$ cat src/rtl/pwm_duty_sched.sv
// Soft-start/soft-stop duty scheduler for one pwm_42 channel: ramps duty D toward TARGET
// in bounded steps at PWM period boundaries, mirrors the channel period counter, latches faults.
module pwm_duty_sched #(
    parameter int PERIOD   = 510,
    parameter int DMAX     = 510,
    parameter int STEP     = 4,
    parameter int RAMP_DIV = 8
) (
    input  logic       CLK,
    input  logic       RST_N,
    input  logic       RUN,
    input  logic [8:0] TARGET,
    input  logic       FAULT_IN,
    input  logic       FAULT_CLR,
    output logic [8:0] D,
    output logic       E,
    output logic       PER_TICK,
    output logic       AT_TARGET,
    output logic       BUSY,
    output logic       FAULT_O
);

    localparam logic [2:0] S_IDLE  = 3'd0;
    localparam logic [2:0] S_RAMP  = 3'd1;
    localparam logic [2:0] S_HOLD  = 3'd2;
    localparam logic [2:0] S_STOP  = 3'd3;
    localparam logic [2:0] S_FAULT = 3'd4;

    localparam int          DW       = (RAMP_DIV > 1) ? $clog2(RAMP_DIV) : 1;
    localparam logic [8:0]  CNT_LAST = 9'(PERIOD - 1);
    localparam logic [DW-1:0] DIV_LAST = DW'(RAMP_DIV - 1);
    localparam logic [8:0]  DMAX_V   = 9'(DMAX);
    localparam logic [9:0]  STEP_W   = 10'(STEP);
    localparam logic [8:0]  STEP_N   = 9'(STEP);

    logic [2:0]    state, state_n;
    logic [8:0]    d, d_n;
    logic          e, e_n;
    logic [8:0]    cnt, cnt_n;
    logic [DW-1:0] div, div_n;
    logic [8:0]    tgt, tgt_n;

    logic          boundary, upd;
    logic [8:0]    tgt_in, floor_v, ramp_v;
    logic [9:0]    sum_up, floor_plus;

    assign boundary = e && (cnt == CNT_LAST);
    assign upd      = boundary && (div == DIV_LAST);
    assign tgt_in   = (TARGET > DMAX_V) ? DMAX_V : TARGET;

    // Ramp step evaluated 10 bits wide so it saturates at the floor/target instead of wrapping.
    always_comb begin
        floor_v    = (state == S_STOP) ? '0 : tgt;
        sum_up     = {1'b0, d} + STEP_W;
        floor_plus = {1'b0, floor_v} + STEP_W;
        if (state == S_RAMP && d < tgt)
            ramp_v = (sum_up >= {1'b0, tgt}) ? tgt : d + STEP_N;
        else
            ramp_v = ({1'b0, d} <= floor_plus) ? floor_v : d - STEP_N;
    end

    always_comb begin
        state_n = state;
        d_n     = d;
        e_n     = e;
        cnt_n   = cnt;
        div_n   = div;
        tgt_n   = tgt;
        if (e)
            cnt_n = (cnt == CNT_LAST) ? '0 : cnt + 9'd1;
        if (boundary) begin
            tgt_n = tgt_in;
            div_n = (div == DIV_LAST) ? '0 : div + 1'b1;
        end
        if (FAULT_IN) begin
            state_n = S_FAULT;
            d_n     = '0;
            e_n     = 1'b0;
            cnt_n   = '0;
            div_n   = '0;
            tgt_n   = '0;
        end else begin
            case (state)
                S_IDLE: begin
                    d_n   = '0;
                    e_n   = 1'b0;
                    cnt_n = '0;
                    div_n = '0;
                    if (RUN) begin
                        state_n = S_RAMP;
                        e_n     = 1'b1;
                        tgt_n   = tgt_in;
                    end
                end
                S_RAMP: begin
                    if (!RUN)
                        state_n = S_STOP;
                    else if (boundary && d == tgt)
                        state_n = S_HOLD;
                    else if (upd)
                        d_n = ramp_v;
                end
                S_HOLD: begin
                    if (!RUN)
                        state_n = S_STOP;
                    else if (boundary && tgt_in != d) begin
                        state_n = S_RAMP;
                        div_n   = '0;
                    end
                end
                S_STOP: begin
                    if (RUN)
                        state_n = S_RAMP;
                    else if (boundary && d == '0) begin
                        state_n = S_IDLE;
                        e_n     = 1'b0;
                        cnt_n   = '0;
                        div_n   = '0;
                    end else if (upd)
                        d_n = ramp_v;
                end
                S_FAULT: begin
                    d_n   = '0;
                    e_n   = 1'b0;
                    cnt_n = '0;
                    div_n = '0;
                    if (FAULT_CLR && !RUN)
                        state_n = S_IDLE;
                end
                default: state_n = S_IDLE;
            endcase
        end
    end

    always_ff @(posedge CLK or negedge RST_N) begin
        if (!RST_N) begin
            state <= S_IDLE;
            d     <= '0;
            e     <= 1'b0;
            cnt   <= '0;
            div   <= '0;
            tgt   <= '0;
        end else begin
            state <= state_n;
            d     <= d_n;
            e     <= e_n;
            cnt   <= cnt_n;
            div   <= div_n;
            tgt   <= tgt_n;
        end
    end

    assign D         = d;
    assign E         = e;
    assign PER_TICK  = boundary;
    assign AT_TARGET = (state == S_HOLD);
    assign BUSY      = (state == S_RAMP) || (state == S_STOP);
    assign FAULT_O   = (state == S_FAULT);

endmodule

$ cat config.mk
export PLATFORM = asap7
export DESIGN_NAME = pwm_duty_sched
export DESIGN_NICKNAME = d
export VERILOG_FILES = /design/src/rtl/pwm_duty_sched.sv
export SDC_FILE = /design/constraint.sdc
export NUM_CORES = 1
export LEC_CHECK = 0
export BUFFER_PORTS_ARGS = -buffer_cell BUFx2_ASAP7_75t_R
export CAP_MARGIN = 20
export CORE_UTILIZATION = 40
export CORNER = BC
export CTS_CLUSTER_SIZE = 25
export DETAILED_ROUTE_END_ITERATION = 16
export HOLD_SLACK_MARGIN = 2.0
export MAX_ROUTING_LAYER = M5
export PLACE_DENSITY_LB_ADDON = 0.1
export SLEW_MARGIN = 15
export SYNTH_ARGS = -nofsm -noshare
export SYNTH_HDL_FRONTEND = slang
export SYNTH_SLANG_ARGS = --single-unit
$ cat constraint.sdc
# times in ps, capacitances in fF
create_clock -name CLK -period 415 [get_ports CLK]
set_input_delay 124.5 -clock CLK [delete_from_list [all_inputs] [get_ports CLK]]
set_output_delay 124.5 -clock CLK [all_outputs]
set_load 1 [all_outputs]
==> qor.yml, run 1 <==
power:
  p_sw_w: 0.000130
  p_int_w: 0.000201
  cellPowerDensity_mw_per_mm2: 5670
  switching_share: 0.392
  vdd.ir_drop.worst_uv: 1740
  clockPowerShare: 0.318
  p_comb_frac: 0.416
  leakagePower_nw: 35.8
  seqPwrFrac: 0.266
clock_tree:
  h-tree-depth: 2
  post_cts_resized: 0
  cts_sinks: 34
  clkLatencyLatePin_ps: 43
  cts_hold_buf: 0
  cts_setup_buffers: 0
  clkTransAtPathRegs_ps: 17
  numCtsBuffers: 5
  cts_tree: "built"
  cts_root_buf: "BUFx4"
  cts.path.max_buffers: 2
min_path:
  hp-class: "reg -> reg"
timing:
  finalCriticalPeriod_ps: 346
  slew_headroom: 0.609
  fin_crit_sh: 0.833
  finClkSkew_ps: 2.55
  tightest_slew_ps: 125
  setup_tns_ps: 0
  hold_violations: 0
  rsz0062_at_grt: "no"
  fmax_mhz: 2890
  drv_slew: 0
  worst_slack_ps: 69.1
  setup_viol: 0
drt:
  vias_per_cell: 7.58
  routedWlPerCell_um: 2.40
  drt_iter0_markers: 115
  wirelength_um: 1330
  detail-route-antenna-nets: 0
  route.detailed.drc: 0
  first_pass_iters: 4
  vias: 4190
logic_synthesis:
  synthAdderAreaFrac: 0.00247
  synth-seq-area-share: 0.243
  syn_inst: 421
  synth-compound-area-share: 0.283
  synth_area_um2: 53.1
  synth-xor-area-share: 0.0937
  synth_area_per_cell_um2: 0.126
  synth_comb_area_leader: "simple AND/OR/NAND/NOR gates"
  ys_types: 46
  synthSimpleGateAreaFrac: 0.306
  yosysWarnings: 1
  ys_ff_latch: 34
setup_path:
  crit_arrival_ps: 221
  cp_top_family: "simple AND/OR/NAND/NOR gates"
  slowest_stage: "DFFASRHQNx1"
  end_kind: "output pin"
  path_class: "reg -> out"
  cp_slowest_stage_delay_ps: 62
  path_buf_inv: 2
  crit_chain: "OR4x1, OR3x1, OR4x1, INVx1, BUFx2"
  critPathMostFrequentCell: "OR4x1"
  cp_max_fo: 7
  start_kind: "register"
  worstPathRequired_ps: 291
die:
  die_w_um: 13.5
  num_rows: 42
  io_pins: 28
  die_area_um2: 183
  fp.coreArea_um2: 130
  start_util: 0.409
  die_y_um: 13.5
placement:
  place_ws_ps: 65.9
  numPortBuffers: 27
  post-dp-hpwl_um: 1000
  place_congestion: 0.634
global_route:
  grt_pass1_vias: 3704
  grt_start_max_net_pins: 35
  use_m3: 0.182
  grtUsagem2: 0.223
  track_usage: 0.119
  busiest_layer: "M2"
  grt.overflow.total: 0
  use_m4: 0.0201
  grt_pass1_wl_um: 2040
finish:
  final_common_cell: "AND2x2"
  drive_above_1_share: 0.401
  num-nets-final: 482
  final_cell_mix: "AND2x2 (35), DFFASRHQNx1 (34), TIEHIx1 (34), AO21x1 (32), AND3x1 (29)"
  diodes: 0
  syn_to_final_growth_pct: 9.86
  postLayoutCoreUtil: 0.449
run:
  maxCapViolCount: 0
status:
  outcome: "finished clean"
power groups by stage:
stage / clock (W) / combinational [W] / sequential, W
after floorplan: 0 / 0.000132 / 0.0000814
after global placement: 0 / 0.000137 / 0.0000901
after detailed placement: 0 / 0.000137 / 0.0000901
after CTS: 0.000107 / 0.000137 / 0.0000880
after global routing: 0.000111 / 0.000143 / 0.0000884
final: 0.000105 / 0.000138 / 0.0000881
layer usage:
layer	part of all wire	routed length, um
M7	0	0
M6	0	0
M5	0.022	29
M4	0.065	86
M3	0.48	640
M2	0.43	568
path summary, 6_finish.rpt:
kind / startpoint / end / slack (ps) / cells after the start
min: cnt[6]$_DFF_PN0_ / cnt[6]$_DFF_PN0_ / 50 / 2
min in group asynchronous: RST_N / D[6]$_DFFE_PN0P_ / 101 / 1
max reg2reg: D[3]$_DFFE_PN0P_ / D[1]$_DFFE_PN0P_ / 83 / 10
max in group asynchronous: RST_N / cnt[5]$_DFF_PN0_ / 288 / 1
max: E$_DFFE_PN0P_ / PER_TICK / 69 / 5
min reg2reg: cnt[6]$_DFF_PN0_ / cnt[6]$_DFF_PN0_ / 50 / 2
final cells by class:
type,count,area [um2]
inverters,29,1.28
tie cells,34,1.49
repair buffers,37,2.84
well taps,84,2.45
clock buffers,8,0.991
flip-flops and latches,34,12.9
multi-input cells,327,36.3
fillers,694,71.5
sequential cells by signal (all words and copies together) (netlist names):
signal and flops:
div 3, tgt 9, cnt 9, E 1, state 3, D 9
cell families after synthesis:
group / Yosys count
AND/OR/NAND/NOR: 170
AO/OA/AOI/OAI: 125
buffers and inverters: 59
flip-flops: 34
XOR/XNOR: 31
adder cells (fa/ha/maj): 1
other: 1
tightest hold or removal path, cell delays in order (launching register included):
cell	delay (ps)
DFFASRHQNx1	44
NAND2x1	7
AND3x1	11
through the flow:
| step | hold slack [ps] | area, um2 | std cells | power, W |
|---|---|---|---|---|
| CTS | 49.8 | 58.3 | 553 | 0.000332 |
| detailed placement | 48.9 | 57.3 | 545 | 0.000227 |
| finish | 49.6 | 58.3 | 553 | 0.000331 |
| global placement | 48.4 | 57.3 | 545 | 0.000227 |
| global route | 51.4 | 58.3 | 553 | 0.000343 |
| floorplan | 46.4 | 54.5 | 454 | 0.000213 |
cells in the mapped netlist, drive strengths merged:
cell type,count,area share
OA211,18,0.040
AO21,32,0.053
AND4,7,0.013
AOI21,4,0.0088
NAND3,6,0.021
AO222,1,0.0033
AO31,3,0.013
OA31,3,0.012
AO221,7,0.020
AND5,1,0.0022
XNOR2,15,0.045
AO211,2,0.0088
OA22,2,0.0055
AND3,29,0.048
AO22,2,0.0049
NOR2,15,0.025
TIEHI,1,0.00082
BUF,30,0.047
AO32,6,0.013
OR4,10,0.020
OR2,17,0.028
MAJ,1,0.0025
OA21,22,0.042
NOR3,4,0.012
AO33,1,0.0027
INV,29,0.024
OR5,5,0.011
AOI221,2,0.0077
XOR2,16,0.048
OR3,19,0.032
AND2,35,0.058
OAI21,15,0.033
OAI22,3,0.0082
NAND2,22,0.037
DFFASRHQN,34,0.24
AOI211,2,0.0066
No activity file was read; power rests on OpenSTA's default activity.
==> inputs of run 2 (changes only) <==
--- a/config.mk
+++ b/config.mk
@@ -5,6 +5,7 @@
 export SDC_FILE = /design/constraint.sdc
 export NUM_CORES = 1
 export LEC_CHECK = 0
+export ABC_AREA = 1
 export BUFFER_PORTS_ARGS = -buffer_cell BUFx2_ASAP7_75t_R
 export CAP_MARGIN = 20
 export CORE_UTILIZATION = 40
==> constraint.sdc (replaced) <==
# times in ps, capacitances in fF
create_clock -name CLK -period 290 [get_ports CLK]
set_input_delay 87 -clock CLK [delete_from_list [all_inputs] [get_ports CLK]]
set_output_delay 87 -clock CLK [all_outputs]
set_load 1 [all_outputs]
==> qor.yml, run 2 <==
status:
  outcome: "finished with violations"
  failed_checks: "negative setup slack"
setup_path:
  end_kind: "register"
  reg2reg_setup_slack_ps: -12
  crit_arrival_ps: 334
  cp_max_fo: 4
  worstRegToRegCells: 17
  r2r-start: "state[0]$_DFFE_PN0P_"
  worstPathRequired_ps: 322
  reg2reg_to: "D[0]$_DFFE_PN0P_"
  path_class: "reg -> reg"
  start_kind: "register"
finish:
  diodes: 0
  num-nets-final: 590
  syn_to_final_growth_pct: 20.8
  final.fill_count: 766
  final_cell_mix: "NAND2x1 (67), INVx1 (66), BUFx3 (60), NOR2x1 (45), OAI21x1 (45)"
  drive_above_1_share: 0.314
  finalNonFillerCells: 661
  final_common_cell: "NAND2x1"
logic_synthesis:
  yosysWarnings: 1
  yosysMostFrequentCell: "NAND2x1"
  synthTopCellsByCount: "NAND2x1 (69), INVx1 (66), NOR2x1 (47), OAI21x1 (45), DFFASRHQNx1 (34)"
  synth-seq-area-share: 0.239
  yosys.area.top_type_share: 0.239
  synth_top_cells_by_area: "DFFASRHQNx1 (24%), NAND2x1 (11%), OAI21x1 (9.7%)"
  async_reset_ff_frac: 1.00
  synth_area_um2: 53.9
  ys.flop_type: "DFFASRHQNx1"
  ys_ff_latch: 34
  ys_types: 38
  synth_area_per_cell_um2: 0.116
  syn_inst: 463
  synth_top_area_cell: "DFFASRHQNx1"
clock_tree:
  clkLatencyLatePin_ps: 43
  cts_hold_buf: 0
  cts_sinks: 34
  h-tree-depth: 2
  cts_root_buf: "BUFx4"
  clkTransAtPathRegs_ps: 18
  numCtsBuffers: 5
  cts.path.max_buffers: 2
  cts_tree: "built"
min_path:
  hold_end: "cnt[6]$_DFF_PN0_"
  hp-class: "reg -> reg"
  min-delay-start: "cnt[6]$_DFF_PN0_"
  min_path_cells: 1
die:
  die_y_um: 13.6
  start_util: 0.411
  io_pins: 28
  die_w_um: 13.6
  die_area_um2: 185
  fp.coreArea_um2: 131
  num_rows: 42
global_route:
  grt_pass1_wl_um: 2070
  grt.overflow.total: 0
  grt_pass1_vias: 3994
  track_usage: 0.120
  grt_start_max_net_pins: 35
drt:
  vias: 4319
  first_pass_iters: 3
  wirelength_um: 1320
  vias_per_cell: 6.53
  drt_iter0_markers: 44
  route.detailed.drc: 0
  detail-route-antenna-nets: 0
  routedWlPerCell_um: 2.00
power:
  cellPowerDensity_mw_per_mm2: 8220
  vdd.ir_drop.worst_uv: 2330
  leakagePower_nw: 41.5
placement:
  numPortBuffers: 27
  post-dp-hpwl_um: 1070
  dp_cells: 651
  place_ws_ps: -11.6
  place_congestion: 0.632
timing:
  rsz0062_at_grt: "yes"
  tightest_slew_ps: 128
  drv_slew: 0
  worst_slack_ps: -11.9
  fmax_mhz: 3310
  setup_viol: 9
  fin_crit_sh: 1.04
  finalCriticalPeriod_ps: 302
  slew_headroom: 0.601
  hold_violations: 0
  finClkSkew_ps: 2.53
run:
  maxCapViolCount: 0
-- run 2: per-stage QoR --
| step | TNS, ps | instance area, um2 | hold WS (ps) | total power, W | utilization |
|---|---|---|---|---|---|
| floorplan | -248 | 55.4 | 44.3 | 0.000341 | - |
| global placement | -29.0 | 63.9 | 45.7 | 0.000411 | 0.488 |
| detailed placement | -65.2 | 63.9 | 46.8 | 0.000411 | 0.488 |
| CTS | -100 | 64.8 | 47.0 | 0.000534 | 0.495 |
| global route | -179 | 65.1 | 48.3 | 0.000556 | 0.497 |
| finish | -81.4 | 65.1 | 46.7 | 0.000535 | 0.497 |
-- run 2: kinds of logic after synthesis --
kind of cell / synth area share
adder cells (fa/ha/maj): 0.00731
buffers and inverters: 0.0934
flip-flops: 0.239
XOR/XNOR: 0.0660
AO/OA/AOI/OAI: 0.253
other: 0.000812
AND/OR/NAND/NOR: 0.341
-- run 2: where the power goes --
part / total [W] / internal (W) / switching, W / leakage [nW]
Combinational: 0.000291 / 0.000122 / 0.000170 / 37.5
Clock: 0.000122 / 0.0000479 / 0.0000738 / 0.560
Sequential: 0.000122 / 0.000114 / 0.00000826 / 3.46
-- run 2: layout make-up --
cell class              count  area [um2]  area share
clock buffers               5       0.510     0.00784
inverters                  71        3.22      0.0495
clock inverters             3       0.248     0.00381
well taps                  84        2.45      0.0376
flip-flops and latches     34        12.9       0.198
tie cells                  34        1.49      0.0228
repair buffers             93        8.09       0.124
multi-input cells         337        36.2       0.556
-- run 2: metal layers --
metal	wire length, um	global-route usage	vias up
M1	-	-	1697
M2	543	0.214	2449
M3	692	0.197	153
M4	69	0.0158	20
M5	20	0.0165	0
M6	0	-	0
M7	0	-	-
-- run 2: repair_timing --
| item | 4_1_cts | 5_1_grt |
|---|---|---|
| endpoints found under the hold margin | 0 | 0 |
| setup endpoints to repair | 9 | 9 |
| pin swaps | 8 | 5 |
| cloned | 0 | 0 |
| gates resized for setup | 1 | 3 |
| setup buffers | 1 | 1 |
-- run 2: worst max path at each step --
| stage | slack, ps | endpoint | start | depth (start not counted) |
|---|---|---|---|---|
| after global placement | -7 | D[0]$_DFFE_PN0P_ | state[0]$_DFFE_PN0P_ | 19 |
| after CTS | -13 | D[3]$_DFFE_PN0P_ | state[0]$_DFFE_PN0P_ | 19 |
| after floorplan | -32 | D[7]$_DFFE_PN0P_ | state[0]$_DFFE_PN0P_ | 15 |
| final | -12 | D[0]$_DFFE_PN0P_ | state[0]$_DFFE_PN0P_ | 17 |
| after detailed placement | -12 | D[0]$_DFFE_PN0P_ | state[0]$_DFFE_PN0P_ | 19 |
| after global routing | -22 | D[0]$_DFFE_PN0P_ | state[0]$_DFFE_PN0P_ | 19 |
-- run 2: critical path: stages, from the launching register on --
cell         delay (ps)
DFFASRHQNx1          60
INVx4                11
NAND2x2               9
BUFx6f               14
OAI21x1              12
NOR2x1               13
NAND2x2              16
XOR2x1               22
XOR2x1               22
NOR2x1               13
NAND2x1              10
OAI21x1              12
NAND2x2              15
BUFx6f               17
NAND2x2               6
OAI21x1              14
NAND2x1               9
NAND2x1              10
